$ cat src/rtl/dma_burst_arbiter.sv
// dma_burst_arbiter
// Round-robin arbiter that drains N show-ahead requester FIFOs into one
// Avalon-MM burst write master. Each channel writes a linear region that
// starts at its base address and advances by 16 bytes per beat.
//
// Ports
//   c               : clock, everything on the rising edge
//   rst_n           : asynchronous active-low reset
//   clear           : one-cycle pulse, return all channel pointers to base
//   flush           : level, also allow bursts shorter than BURST
//   flush_complete  : registered, flush requested and every FIFO is empty
//   in_q            : N x 128-bit FIFO heads (channel 0 in the LSBs)
//   in_cnt          : N x 7-bit FIFO used-word counts
//   in_rdreq        : N pop strobes, one-hot or zero
//   txs_*           : Avalon-MM burst write master
//
// A channel's in_cnt must not drop below the remaining beats of its burst
// while that burst is in flight; the block does not guard against it.
module dma_burst_arbiter #(
  parameter int N = 5,
  parameter int AW = 23,
  parameter int BURST = 32,
  parameter logic [N*AW-1:0] BASE_ADDRS = {23'h400000, 23'h300000, 23'h200000,
                                           23'h100000, 23'h000000}
) (
  input  logic              c,
  input  logic              rst_n,
  input  logic              clear,
  input  logic              flush,
  output logic              flush_complete,
  input  logic [N*128-1:0]  in_q,
  input  logic [N*7-1:0]    in_cnt,
  output logic [N-1:0]      in_rdreq,
  input  logic              txs_waitrequest,
  output logic              txs_write,
  output logic [127:0]      txs_writedata,
  output logic [5:0]        txs_burstcount,
  output logic [AW-1:0]     txs_address
);

  localparam int IW = (N > 1) ? $clog2(N) : 1;
  localparam logic [6:0]    BURST_CNT = 7'(BURST);
  localparam logic [5:0]    BURST_LEN = 6'(BURST);
  localparam logic [IW-1:0] LAST_CH   = IW'(N - 1);

  typedef enum logic [0:0] {
    ST_ARB   = 1'b0,
    ST_BURST = 1'b1
  } state_t;

  state_t          r_state;
  state_t          w_next_state;

  logic [IW-1:0]   r_sel;
  logic [5:0]      r_len;
  logic [5:0]      r_beat;
  logic [AW-1:0]   r_ptr [N];
  logic [IW-1:0]   r_rr;
  logic            r_clr_pend;
  logic            r_write;
  logic [5:0]      r_burstcount;
  logic [AW-1:0]   r_address;
  logic            r_flush_complete;

  logic [N-1:0]    w_elig;
  logic            w_any_data;
  logic            w_found;
  logic [IW-1:0]   w_win;
  logic [IW-1:0]   w_cand;
  logic [6:0]      w_win_cnt;
  logic [5:0]      w_win_len;
  logic            w_accept;
  logic            w_last_beat;

  // Channel index base+off folded back into 0..N-1 (off is always < N).
  function automatic logic [IW-1:0] wrap_idx(input logic [IW-1:0] base, input int off);
    int sum;
    sum = int'(32'(base)) + off;
    if (sum >= N) begin
      sum = sum - N;
    end else begin
      sum = sum;
    end
    return IW'(sum);
  endfunction

  // Per-channel eligibility: a full burst is waiting, or flush drains leftovers.
  always_comb begin
    w_elig     = '0;
    w_any_data = 1'b0;
    for (int i = 0; i < N; i++) begin
      w_elig[i]  = (in_cnt[i*7 +: 7] >= BURST_CNT) ||
                   (flush && (in_cnt[i*7 +: 7] != 7'd0));
      w_any_data = w_any_data | (in_cnt[i*7 +: 7] != 7'd0);
    end
  end

  // Round-robin search: first eligible channel at or after r_rr, wrapping.
  always_comb begin
    w_found = 1'b0;
    w_win   = '0;
    w_cand  = '0;
    for (int k = 0; k < N; k++) begin
      w_cand = wrap_idx(r_rr, k);
      if (!w_found && w_elig[w_cand]) begin
        w_found = 1'b1;
        w_win   = w_cand;
      end else begin
        w_found = w_found;
      end
    end
  end

  // Burst length of the winner: min(in_cnt, BURST). Below BURST it fits 6 bits.
  always_comb begin
    w_win_cnt = in_cnt[32'(w_win)*7 +: 7];
    if (w_win_cnt >= BURST_CNT) begin
      w_win_len = BURST_LEN;
    end else begin
      w_win_len = w_win_cnt[5:0];
    end
  end

  assign w_accept    = (r_state == ST_BURST) && !txs_waitrequest;
  assign w_last_beat = w_accept && (r_beat == (r_len - 6'd1));

  // FSM state register.
  always_ff @(posedge c or negedge rst_n) begin
    if (!rst_n) begin
      r_state <= ST_ARB;
    end else begin
      r_state <= w_next_state;
    end
  end

  // FSM next state; a clear in ST_ARB throws away that cycle's grant.
  always_comb begin
    w_next_state = r_state;
    case (r_state)
      ST_ARB: begin
        if (!clear && w_found) begin
          w_next_state = ST_BURST;
        end else begin
          w_next_state = ST_ARB;
        end
      end
      ST_BURST: begin
        if (w_last_beat) begin
          w_next_state = ST_ARB;
        end else begin
          w_next_state = ST_BURST;
        end
      end
      default: w_next_state = ST_ARB;
    endcase
  end

  // FSM outputs: pop strobe in the accepting cycle, data straight from the FIFO head.
  always_comb begin
    in_rdreq      = '0;
    txs_writedata = '0;
    case (r_state)
      ST_BURST: begin
        txs_writedata = in_q[32'(r_sel)*128 +: 128];
        if (w_accept) begin
          in_rdreq = N'(1'b1) << r_sel;
        end else begin
          in_rdreq = '0;
        end
      end
      default: begin
        in_rdreq      = '0;
        txs_writedata = '0;
      end
    endcase
  end

  // Datapath: grant latch, beat counting, pointer/round-robin update, clear handling.
  always_ff @(posedge c or negedge rst_n) begin
    if (!rst_n) begin
      r_sel            <= '0;
      r_len            <= 6'd0;
      r_beat           <= 6'd0;
      r_rr             <= '0;
      r_clr_pend       <= 1'b0;
      r_write          <= 1'b0;
      r_burstcount     <= 6'd0;
      r_address        <= '0;
      r_flush_complete <= 1'b0;
      for (int i = 0; i < N; i++) begin
        r_ptr[i] <= BASE_ADDRS[i*AW +: AW];
      end
    end else begin
      r_flush_complete <= flush && (r_state == ST_ARB) && !w_any_data;
      case (r_state)
        ST_ARB: begin
          r_beat <= 6'd0;
          if (clear) begin
            r_rr       <= '0;
            r_clr_pend <= 1'b0;
            r_write    <= 1'b0;
            for (int i = 0; i < N; i++) begin
              r_ptr[i] <= BASE_ADDRS[i*AW +: AW];
            end
          end else if (w_found) begin
            r_sel        <= w_win;
            r_len        <= w_win_len;
            r_write      <= 1'b1;
            r_burstcount <= w_win_len;
            r_address    <= r_ptr[w_win];
          end else begin
            r_write <= 1'b0;
          end
        end
        ST_BURST: begin
          if (w_last_beat) begin
            r_write      <= 1'b0;
            r_burstcount <= 6'd0;
            r_address    <= '0;
            r_beat       <= 6'd0;
            r_clr_pend   <= 1'b0;
            // A clear seen at any point of the burst replaces the normal advance.
            if (clear || r_clr_pend) begin
              r_rr <= '0;
              for (int i = 0; i < N; i++) begin
                r_ptr[i] <= BASE_ADDRS[i*AW +: AW];
              end
            end else begin
              r_ptr[r_sel] <= r_ptr[r_sel] + AW'({r_len, 4'b0000});
              if (r_sel == LAST_CH) begin
                r_rr <= '0;
              end else begin
                r_rr <= r_sel + IW'(1);
              end
            end
          end else begin
            if (w_accept) begin
              r_beat <= r_beat + 6'd1;
            end else begin
              r_beat <= r_beat;
            end
            if (clear) begin
              r_clr_pend <= 1'b1;
            end else begin
              r_clr_pend <= r_clr_pend;
            end
          end
        end
        default: begin
          r_write <= 1'b0;
          r_beat  <= 6'd0;
        end
      endcase
    end
  end

  assign txs_write      = r_write;
  assign txs_burstcount = r_burstcount;
  assign txs_address    = r_address;
  assign flush_complete = r_flush_complete;

endmodule

$ cat config.mk
export PLATFORM = asap7
export DESIGN_NAME = dma_burst_arbiter
export DESIGN_NICKNAME = d
export VERILOG_FILES = /design/src/rtl/dma_burst_arbiter.sv
export SDC_FILE = /design/constraint.sdc
export NUM_CORES = 1
export LEC_CHECK = 0
export BUFFER_PORTS_ARGS = -buffer_cell BUFx2_ASAP7_75t_R
export CAP_MARGIN = 20
export CORE_AREA = 1.2 1.2 27.5 27.7
export CORNER = BC
export DETAILED_ROUTE_END_ITERATION = 12
export DIE_AREA = 0 0 28.7 28.9
export PLACE_DENSITY = 0.79
export SYNTH_ARGS = -nofsm -noshare
export SYNTH_HDL_FRONTEND = slang
export SYNTH_SLANG_ARGS = --single-unit
$ cat constraint.sdc
# times in ps, capacitances in fF
create_clock -name c -period 1010 [get_ports c]
set_clock_uncertainty 15 [all_clocks]
set_input_delay 50.5 -clock c [delete_from_list [all_inputs] [get_ports c]]
set_output_delay 50.5 -clock c [all_outputs]
set_load 5 [all_outputs]
==> results.sh, run 1 <==
export IMPL_ys_seq_area_share_pct=23.1
export IMPL_final_cell_count_no_fill=3539
export IMPL_setup_violations=0
export IMPL_h_tree_depth=4
export IMPL_io_pins=844
export IMPL_core_um2=687
export IMPL_clk_latency_ps=64
export IMPL_async_reset_ff_share_pct=100
export IMPL_drive_above_1_share_pct=51.9
export IMPL_path_buf_inv=3
export IMPL_violations="max-slew violations"
export IMPL_crit_required_ps=945
export IMPL_path_class="register to output pin"
export IMPL_routedWlPerCell_um=3.85
export IMPL_dr_pass1_iters=4
export IMPL_routabilityCongestion=0.716
export IMPL_grt_pass1_vias=24600
export IMPL_critPathCaptureType="output pin"
export IMPL_synth_area_leaders="DFFASRHQNx1 23%, AND2x2 9.4%, OA211x2 9.4%, AO32x1 7.1%, NAND2x1 6.2%"
export IMPL_start_kind="register"
export IMPL_grt_max_degree=153
export IMPL_drcViolationCount=0
export IMPL_via_per_inst=8.34
export IMPL_path_cells="BUFx3 -> NAND2x1 -> NOR2x2 -> BUFx3 -> AO32x1 -> AND2x2 -> BUFx2"
export IMPL_max_slew_worst_pin_slew_ps=356
export IMPL_hold_viol=0
export IMPL_num_rows=97
export IMPL_critPathSlowestCell="DFFASRHQNx1"
export IMPL_postCtsSetupBuffers=0
export IMPL_cts_made_buffers=17
export IMPL_cp_max_fo=89
export IMPL_syn_avg_cell_area_um2=0.111
export IMPL_port_buffers=843
export IMPL_crit_family="buffers and inverters"
export IMPL_grt_usage_pct=18.6
export IMPL_rsz0062_at_grt="no"
export IMPL_finalMaxSlewViolations=40
export IMPL_cpPeakStageDelay_ps=90
export IMPL_max_vdd_ir_drop_uv=4910
export IMPL_min_period_ps=622
export IMPL_cts_tree="built"
export IMPL_p_per_area_mw_per_mm2=9390
export IMPL_synthFlopType="DFFASRHQNx1"
export IMPL_cpMostUsedCell="BUFx3"
export IMPL_max_freq_ghz=1.61
export IMPL_yosysUniqueCellTypes=50
export IMPL_setup_total_negative_slack_ps=0
export IMPL_synth_most_common_cell="INVx1"
export IMPL_maxCapViolations=0
export IMPL_n_antenna_cell=0
export IMPL_placed_area_um2=333
export IMPL_dp_cells=3501
export IMPL_dp_hpwl_um=10900
export IMPL_cts_buffer_depth=2
export IMPL_grt_pass1_wl_um=17900
export IMPL_critical_path_arrival_ps=557
export IMPL_num_vias=29500
export IMPL_globalRouteOverflowTotal=0
export IMPL_clock_sinks=166
export IMPL_syn_inst=2461
export IMPL_maxSlewHeadroom_pct=-11.2
export IMPL_die_height_um=28.9
export IMPL_initial_utilization_pct=39.7
export IMPL_fillers=3715
export IMPL_cts_root_buf="BUFx8"
export IMPL_status="complete, but fails checks"
export IMPL_final_antenna_net_count=0
export IMPL_ys_top_cells_by_count="383 x INVx1, 294 x AND2x2, 219 x OA211x2"
export IMPL_yosysTopAreaCell="DFFASRHQNx1"
export IMPL_fp_dieW_um=28.7
export IMPL_clk_pin_slew_ps=11
export IMPL_holdCritPathClass="primary input to async pin"
export IMPL_synth_seq_cells=166
export IMPL_synth_top_area_share_pct=23.1
export IMPL_final_area_um2=342
export IMPL_post_route_period_util_pct=61.6
export IMPL_wl_um=13600
export IMPL_leakage_nw=206
export IMPL_synth_warnings=1
export IMPL_synth_area_um2=273
export IMPL_syn_to_final_growth_pct=25.3
export IMPL_die_area_um2=829
export IMPL_drt_iter0_markers=963
export IMPL_nets=3968
-- registers in the layout (all words and copies together), names as in the netlist --
name	flops
r_rr	3
r_beat	6
txs_burstcount	6
r_len	6
r_ptr	115
r_clr_pend	1
r_sel	3
txs_address	23
flush_complete	1
txs_write	1
r_state	1
-- worst register-to-register path: cells and delay by family, from the launching register on --
| kind | cells | stage delay [ps] |
|---|---|---|
| AO/OA/AOI/OAI | 2 | 120 |
| buffers and inverters | 4 | 272 |
| flip-flops | 1 | 93 |
| AND/OR/NAND/NOR | 1 | 79 |
-- report_power, final --
group          internal, mW  switching [mW]
registers             0.251          0.0704
logic                  1.17            1.42
clock network         0.185           0.108
total                  1.61            1.60
-- final cells by class --
| class | instances | area, µm² | share of cell area (%) |
|---|---|---|---|
| multi-input cells | 1682 | 176 | 51.4 |
| repair buffers | 868 | 64.9 | 19.0 |
| flip-flops and latches | 166 | 62.9 | 18.4 |
| inverters | 383 | 16.8 | 4.92 |
| tie cells | 166 | 7.26 | 2.13 |
| well taps | 243 | 7.09 | 2.07 |
| clock buffers | 25 | 6.52 | 1.91 |
| clock inverters | 6 | 0.481 | 0.141 |
-- final timing paths --
path	from	endpoint	slack, ps	cells after the start
worst max register to register	r_sel[0]	r_ptr[90]	412	7
worst min register to register	r_ptr[71]	r_ptr[71]	24	1
worst max-delay path	r_sel[0]	txs_writedata[116]	388	7
worst min-delay path	rst_n	r_ptr[34]	1	3
min in group c	flush	flush_complete	5	3
max in group asynchronous	rst_n	r_ptr[22]	814	4
-- placed cells by master (no fill, tap or decap), drive strengths merged, types with 6 or more instances in the layout --
| master | Yosys | layout |
|---|---|---|
| AND2 | 296 | 296 |
| XNOR2 | 15 | 15 |
| AND4 | 14 | 14 |
| OAI22 | 94 | 94 |
| AOI211 | 23 | 23 |
| INV | 383 | 389 |
| AND3 | 29 | 29 |
| OA33 | 7 | 7 |
| NOR3 | 6 | 6 |
| AO21 | 177 | 177 |
| OA211 | 219 | 219 |
| AOI21 | 16 | 16 |
| NAND2 | 194 | 194 |
| OR3 | 77 | 77 |
| OR4 | 10 | 10 |
| DFFASRHQN | 166 | 166 |
| NOR2 | 24 | 24 |
| OA21 | 93 | 93 |
| AO32 | 165 | 165 |
| TIEHI | 1 | 166 |
| AO22 | 7 | 7 |
| BUF | 229 | 893 |
| OAI21 | 31 | 31 |
| OR2 | 142 | 142 |
-- logic make-up (layout without fill, tap and decap cells) --
group	Yosys count	in the layout	share of synthesized area, %
DFF	166	166	23.1
other	1	166	0.0160
adders and majority gates	6	6	0.396
xor gates and xnor gates	20	20	1.18
and+or+nand+nor	803	803	26.5
AOI/OAI and AO/OA	853	853	36.4
buffers and inverters	612	1282	12.5
-- through the flow --
stage	hold slack (ps)	total power [mW]	setup slack [ps]	util, %
floorplan	9.71	2.30	640	-
detailed placement	23.6	2.84	435	48.5
global placement	23.2	2.84	439	48.5
CTS	1.15	3.14	412	49.5
global route	2.12	3.27	384	49.7
finish	1.31	3.21	388	49.7
-- repair_timing --
action,4_1_cts,5_1_grt
gates resized for setup,0,0
hold buffers,2,2
hold endpoints to repair,2,21
-- routing by layer --
layer	wire, µm	part of all wire, %	vias to the layer above	global-route usage, %
M1	-	-	10000	-
M2	3780	28	15000	36.4
M3	5080	37	3671	29.3
M4	3440	25	735	18.0
M5	1180	8.6	42	8.85
M6	155	1.1	12	1.73
M7	1	0.0073	-	0
(Power assumes the default switching activity.)
==> inputs of run 2 (changes only) <==
==> constraint.sdc (replaced) <==
# times in ps, capacitances in fF
create_clock -name c -period 580 [get_ports c]
set_clock_uncertainty 15 [all_clocks]
set_input_delay 29 -clock c [delete_from_list [all_inputs] [get_ports c]]
set_output_delay 29 -clock c [all_outputs]
set_load 5 [all_outputs]
==> run 2 against run 1 <==
The run still ends with max-slew violations unresolved. First-iteration DRC count down 0.21%. Register-to-register slack worse by 350 ps. Die area unchanged. Largest power group unchanged. Sequential share of layout area down 0.16 points.
==> results.sh, run 2 (same netlist as run 1, synthesis figures left out) <==
export IMPL_status="complete, but fails checks"
export IMPL_violations="max-slew violations"
export IMPL_crit_end="txs_writedata[121]"
export IMPL_max_vdd_ir_drop_uv=7490
export IMPL_io_pins=844
export IMPL_final_core_util_pct=50.1
export IMPL_min_period_ps=531
export IMPL_wl_um=13000
export IMPL_initial_utilization_pct=39.7
export IMPL_num_rows=97
export IMPL_clk_latency_ps=66
export IMPL_dp_hpwl_um=10400
export IMPL_reg2reg_from="r_rr[2]"
export IMPL_rsz0062_at_grt="no"
export IMPL_max_freq_ghz=1.88
export IMPL_h_tree_depth=4
export IMPL_clock_sinks=166
export IMPL_num_vias=29400
export IMPL_holdCritPathClass="primary input to async pin"
export IMPL_core_um2=687
export IMPL_setup_total_negative_slack_ps=0
export IMPL_largest_reg_flops=115
export IMPL_cts_tree="built"
export IMPL_fin_total_pwr_mw=5.58
export IMPL_dr_wl_m3_um=5060
export IMPL_routabilityCongestion=0.693
export IMPL_start_kind="register"
export IMPL_final_area_um2=345
export IMPL_drt_iter0_markers=961
export IMPL_worst_r2r_setup_slack_ps=66
export IMPL_maxSlewHeadroom_pct=-22.4
export IMPL_grt_usage_pct=17.8
export IMPL_dr_pass1_iters=5
export IMPL_die_area_um2=829
export IMPL_grt_max_degree=162
export IMPL_n_antenna_cell=0
export IMPL_placed_area_um2=335
export IMPL_wl_m2_um=3720
export IMPL_dp_slack_ps=81.1
export IMPL_cp_max_fo=97
export IMPL_finalMaxSlewViolations=50
export IMPL_grt_pass1_vias=24900
export IMPL_maxCapViolations=0
export IMPL_final_cell_count_no_fill=3569
export IMPL_reg2reg_depth=10
export IMPL_post_route_period_util_pct=91.5
export IMPL_postCtsSetupBuffers=0
export IMPL_syn_to_final_growth_pct=26.4
export IMPL_setup_violations=0
export IMPL_routedWlPerCell_um=3.64
export IMPL_fin_ws_ps=49.5
export IMPL_reg2reg_to="txs_address[2]"
export IMPL_path_class="register to output pin"
export IMPL_critPathCaptureType="output pin"
export IMPL_globalRouteOverflowTotal=0
export IMPL_port_buffers=843
export IMPL_fp_dieW_um=28.7
export IMPL_critical_path_arrival_ps=487
export IMPL_drive_above_1_share_pct=52.3
export IMPL_nets=3997
export IMPL_hold_slack_ps=1.89
export IMPL_max_flop_register="r_ptr"
export IMPL_fillers=3785
export IMPL_dr_wl_m4_um=2970
export IMPL_crit_required_ps=536
export IMPL_dp_cells=3517
export IMPL_clk_pin_slew_ps=12
export IMPL_p_per_area_mw_per_mm2=16200
export IMPL_leakage_nw=209
export IMPL_die_height_um=28.9
export IMPL_final_antenna_net_count=0
export IMPL_mostFrequentLayoutCells="861 x BUFx2, 381 x INVx1, 294 x AND2x2"
export IMPL_drcViolationCount=0
export IMPL_max_slew_worst_pin_slew_ps=392
export IMPL_via_per_inst=8.23
export IMPL_cts_buffer_depth=2
export IMPL_mostFrequentLayoutCell="BUFx2"
export IMPL_cts_root_buf="BUFx8"
export IMPL_cp_startpoint="r_sel[1]"
export IMPL_hold_viol=0
export IMPL_grt_pass1_wl_um=17300
export IMPL_cts_made_buffers=17
==> run 2: cell types whose count changed in the layout (fill, tap and decap cells not counted), moves of 2 or more <==
| cell | previous run | this run |
|---|---|---|
| BUFx3 | 11 | 26 |
| BUFx2 | 849 | 861 |
| INVx5 | 1 | 6 |
| BUFx8 | 4 | 1 |
| INVx3 | 5 | 2 |
| BUFx6f | 7 | 9 |
| CKINVDCx5p33 | 0 | 2 |
| CKINVDCx6p67 | 0 | 2 |
==> run 2: critical path, cell delays in order, from the launching register on <==
cell	delay (ps)
DFFASRHQNx1	69
BUFx3	40
BUFx3	45
OA211x2	93
INVx1	10
AO32x1	18
AND2x2	16
BUFx2	21
==> run 2: final cells by class <==
| class | instances | area, µm² | area share [%] |
|---|---|---|---|
| repair buffers | 897 | 66.9 | 19.4 |
| flip-flops and latches | 166 | 62.9 | 18.3 |
| tie cells | 166 | 7.26 | 2.11 |
| multi-input cells | 1682 | 176 | 51.0 |
| clock buffers | 20 | 5.85 | 1.70 |
| clock inverters | 12 | 2.11 | 0.613 |
| well taps | 243 | 7.09 | 2.06 |
| inverters | 383 | 16.8 | 4.87 |
==> run 2: how the worst min path moves through the flow <==
stage                          start                end  slack [ps]  depth (start not counted)
after floorplan                rst_n          r_ptr[22]         -12                          0
after global placement     r_ptr[29]          r_ptr[29]          23                          1
after detailed placement   r_ptr[76]          r_ptr[76]          24                          1
after CTS                 in_cnt[26]           r_len[5]         0.3                          6
after global routing      in_cnt[30]  txs_burstcount[2]           2                          4
final                          rst_n     txs_address[0]           2                          4
==> run 2: where the power goes <==
part	switching, mW	internal, mW	total (mW)
clock network	0.215	0.306	0.521
logic	2.46	2.04	4.51
registers	0.120	0.436	0.556
==> run 2: timing repair <==
action / in CTS / in global routing
hold endpoints to repair: 79 / 0
gates resized for setup: 0 / 0
hold buffers: 18 / 0
==> run 2: per-layer routing <==
| metal | up-vias | track usage (%) |
|---|---|---|
| M6 | 6 | 1.33 |
| M7 | - | 0 |
| M3 | 3511 | 29.7 |
| M2 | 15000 | 35.3 |
| M5 | 26 | 8.36 |
| M4 | 733 | 14.9 |
| M1 | 10100 | - |
==> inputs of run 3 (changes only) <==
--- a/config.mk
+++ b/config.mk
@@ -7,11 +7,15 @@
 export LEC_CHECK = 0
 export BUFFER_PORTS_ARGS = -buffer_cell BUFx2_ASAP7_75t_R
 export CAP_MARGIN = 20
-export CORE_AREA = 1.2 1.2 27.5 27.7
+export CELL_PAD_IN_SITES_DETAIL_PLACEMENT = 1
+export CELL_PAD_IN_SITES_GLOBAL_PLACEMENT = 1
+export CORE_MARGIN = 1.2
+export CORE_UTILIZATION = 38
 export CORNER = BC
 export DETAILED_ROUTE_END_ITERATION = 12
-export DIE_AREA = 0 0 28.7 28.9
-export PLACE_DENSITY = 0.79
+export HOLD_SLACK_MARGIN = 2.0
+export PLACE_DENSITY = 0.95
+export REMOVE_ABC_BUFFERS = 1
 export SYNTH_ARGS = -nofsm -noshare
 export SYNTH_HDL_FRONTEND = slang
 export SYNTH_SLANG_ARGS = --single-unit
==> run 3 against run 2 <==
The run now ends clean. Utilization down 1.6 points. Largest power group unchanged. Combinational power fell by 3%. Critical endpoint is now txs_writedata[65]. Non-clock buffer count shrank 3. Sequential power is 1% lower.
==> results.sh, run 3 (same netlist as run 1, synthesis figures left out) <==
export IMPL_path_class="register to output pin"
export IMPL_critical_path_arrival_ps=482
export IMPL_critPathCaptureType="output pin"
export IMPL_dr_wl_m3_um=5540
export IMPL_largest_reg_flops=115
export IMPL_switching_share_pct=48.5
export IMPL_max_slew_worst_pin_slew_ps=319
export IMPL_max_freq_ghz=1.90
export IMPL_dr_wl_m4_um=2390
export IMPL_die_height_um=29.2
export IMPL_status="completed"
export IMPL_die_area_um2=852
export IMPL_final_area_um2=343
export IMPL_initial_utilization_pct=38.5
export IMPL_routabilityCongestion=0.632
export IMPL_dp_hpwl_um=9580
export IMPL_p_sw_mw=2.64
export IMPL_wl_m2_um=3580
export IMPL_grt_max_degree=152
export IMPL_grt_pass1_vias=26300
export IMPL_crit_required_ps=536
export IMPL_multi_input_area_um2=176
export IMPL_n_antenna_cell=0
export IMPL_final_antenna_net_count=0
export IMPL_drcViolationCount=0
export IMPL_placed_area_um2=335
export IMPL_clock_sinks=166
export IMPL_p_seq_share_pct=10.1
export IMPL_cts_made_buffers=17
export IMPL_min_period_ps=526
export IMPL_cts_buffer_depth=2
export IMPL_fp_dieW_um=29.2
export IMPL_internal_power_mw=2.80
export IMPL_io_pins=844
export IMPL_nets=3994
export IMPL_routedWlPerCell_um=3.44
export IMPL_wl_um=12300
export IMPL_grt_pass1_wl_um=17100
export IMPL_comb_power_share_pct=80.4
export IMPL_drt_iter0_markers=828
export IMPL_globalRouteOverflowTotal=0
export IMPL_seq_area_um2=62.9
export IMPL_holdCritPathClass="primary input to async pin"
export IMPL_num_vias=28700
export IMPL_maxCapViolations=0
export IMPL_num_rows=98
export IMPL_leakage_nw=208
export IMPL_finalMaxSlewViolations=0
export IMPL_dr_pass1_iters=4
export IMPL_clk_pin_slew_ps=11
export IMPL_mostFrequentLayoutCell="BUFx2"
export IMPL_core_um2=707
export IMPL_syn_to_final_growth_pct=26.0
export IMPL_grt_usage_pct=16.4
export IMPL_postCtsSetupBuffers=0
export IMPL_h_tree_depth=4
export IMPL_maxSlewHeadroom_pct=0.410
export IMPL_cts_tree="built"
export IMPL_via_per_inst=8.06
export IMPL_p_clk_share_pct=9.5
export IMPL_max_flop_register="r_ptr"
export IMPL_fillers=5256
export IMPL_p_per_area_mw_per_mm2=15800
export IMPL_setup_violations=0
export IMPL_max_vdd_ir_drop_uv=5970
export IMPL_cts_root_buf="BUFx8"
export IMPL_clk_latency_ps=64
export IMPL_rsz0062_at_grt="no"
export IMPL_port_buffers=843
export IMPL_mostFrequentLayoutCells="863 x BUFx2, 381 x INVx1, 294 x AND2x2"
export IMPL_hold_viol=0
export IMPL_cp_max_fo=143
export IMPL_start_kind="register"
export IMPL_fin_total_pwr_mw=5.44
export IMPL_drive_above_1_share_pct=52.2
export IMPL_post_route_period_util_pct=90.6
==> run 3: worst paths after layout <==
check / startpoint / endpoint / slack, ps / cells after the start
min in group c: in_cnt[31] / txs_burstcount[3] / 3 / 4
max: r_sel[0] / txs_writedata[65] / 54 / 7
max reg2reg: r_rr[2] / txs_address[8] / 80 / 10
max in group asynchronous: rst_n / r_ptr[8] / 456 / 5
min: rst_n / txs_address[21] / 2 / 5
min reg2reg: r_ptr[80] / r_ptr[80] / 24 / 1
==> run 3: routing by layer <==
metal | track usage (%) | vias up | share of wire (%)
M7 | 0 | - | 0
M6 | 0.186 | 6 | 0.14
M5 | 5.56 | 10 | 5.9
M4 | 11.1 | 541 | 20
M3 | 31.7 | 2937 | 45
M2 | 32.4 | 15200 | 29
M1 | - | 10100 | -
==> run 3: what timing repair did <==
item / 4_1_cts / 5_1_grt
hold endpoints to repair: 62 / 5
hold buffers: 15 / 4
resized for setup: 0 / 0
==> run 3: power groups by stage <==
stage | clock [mW] | sequential, mW | combinational [mW]
2_1_floorplan | 0 | 0.743 | 3.27
3_3_place_gp | 0 | 0.549 | 4.23
3_5_place_dp | 0 | 0.554 | 4.28
4_1_cts | 0.517 | 0.548 | 4.30
5_1_grt | 0.531 | 0.554 | 4.49
6_report | 0.519 | 0.549 | 4.37
==> run 3: metrics by stage <==
step	hold slack, ps	utilization, %	worst slack [ps]	std cells	TNS [ps]
after floorplan	-11.8	-	-1795	2397	-392999
after global placement	23.3	47.3	106	3517	0
after detailed placement	23.8	47.3	99.6	3517	0
after CTS	2.08	48.5	96.7	3561	0
after global routing	1.77	48.6	69.1	3566	0
final	2.39	48.6	54.4	3566	0
==> run 3: area by class of cell <==
class | instances | share of cell area [%]
flip-flops and latches | 166 | 18.3
well taps | 246 | 2.09
inverters | 383 | 4.89
repair buffers | 894 | 19.4
multi-input cells | 1682 | 51.2
tie cells | 166 | 2.11
clock inverters | 5 | 0.132
clock buffers | 24 | 1.91
==> run 3: worst max-delay path, cell delays in order, from the launching register on <==
cell	delay, ps
DFFASRHQNx1	42
BUFx3	36
NAND2x1	60
NOR2x2	20
BUFx6f	27
AO32x1	74
AND2x2	20
BUFx2	20
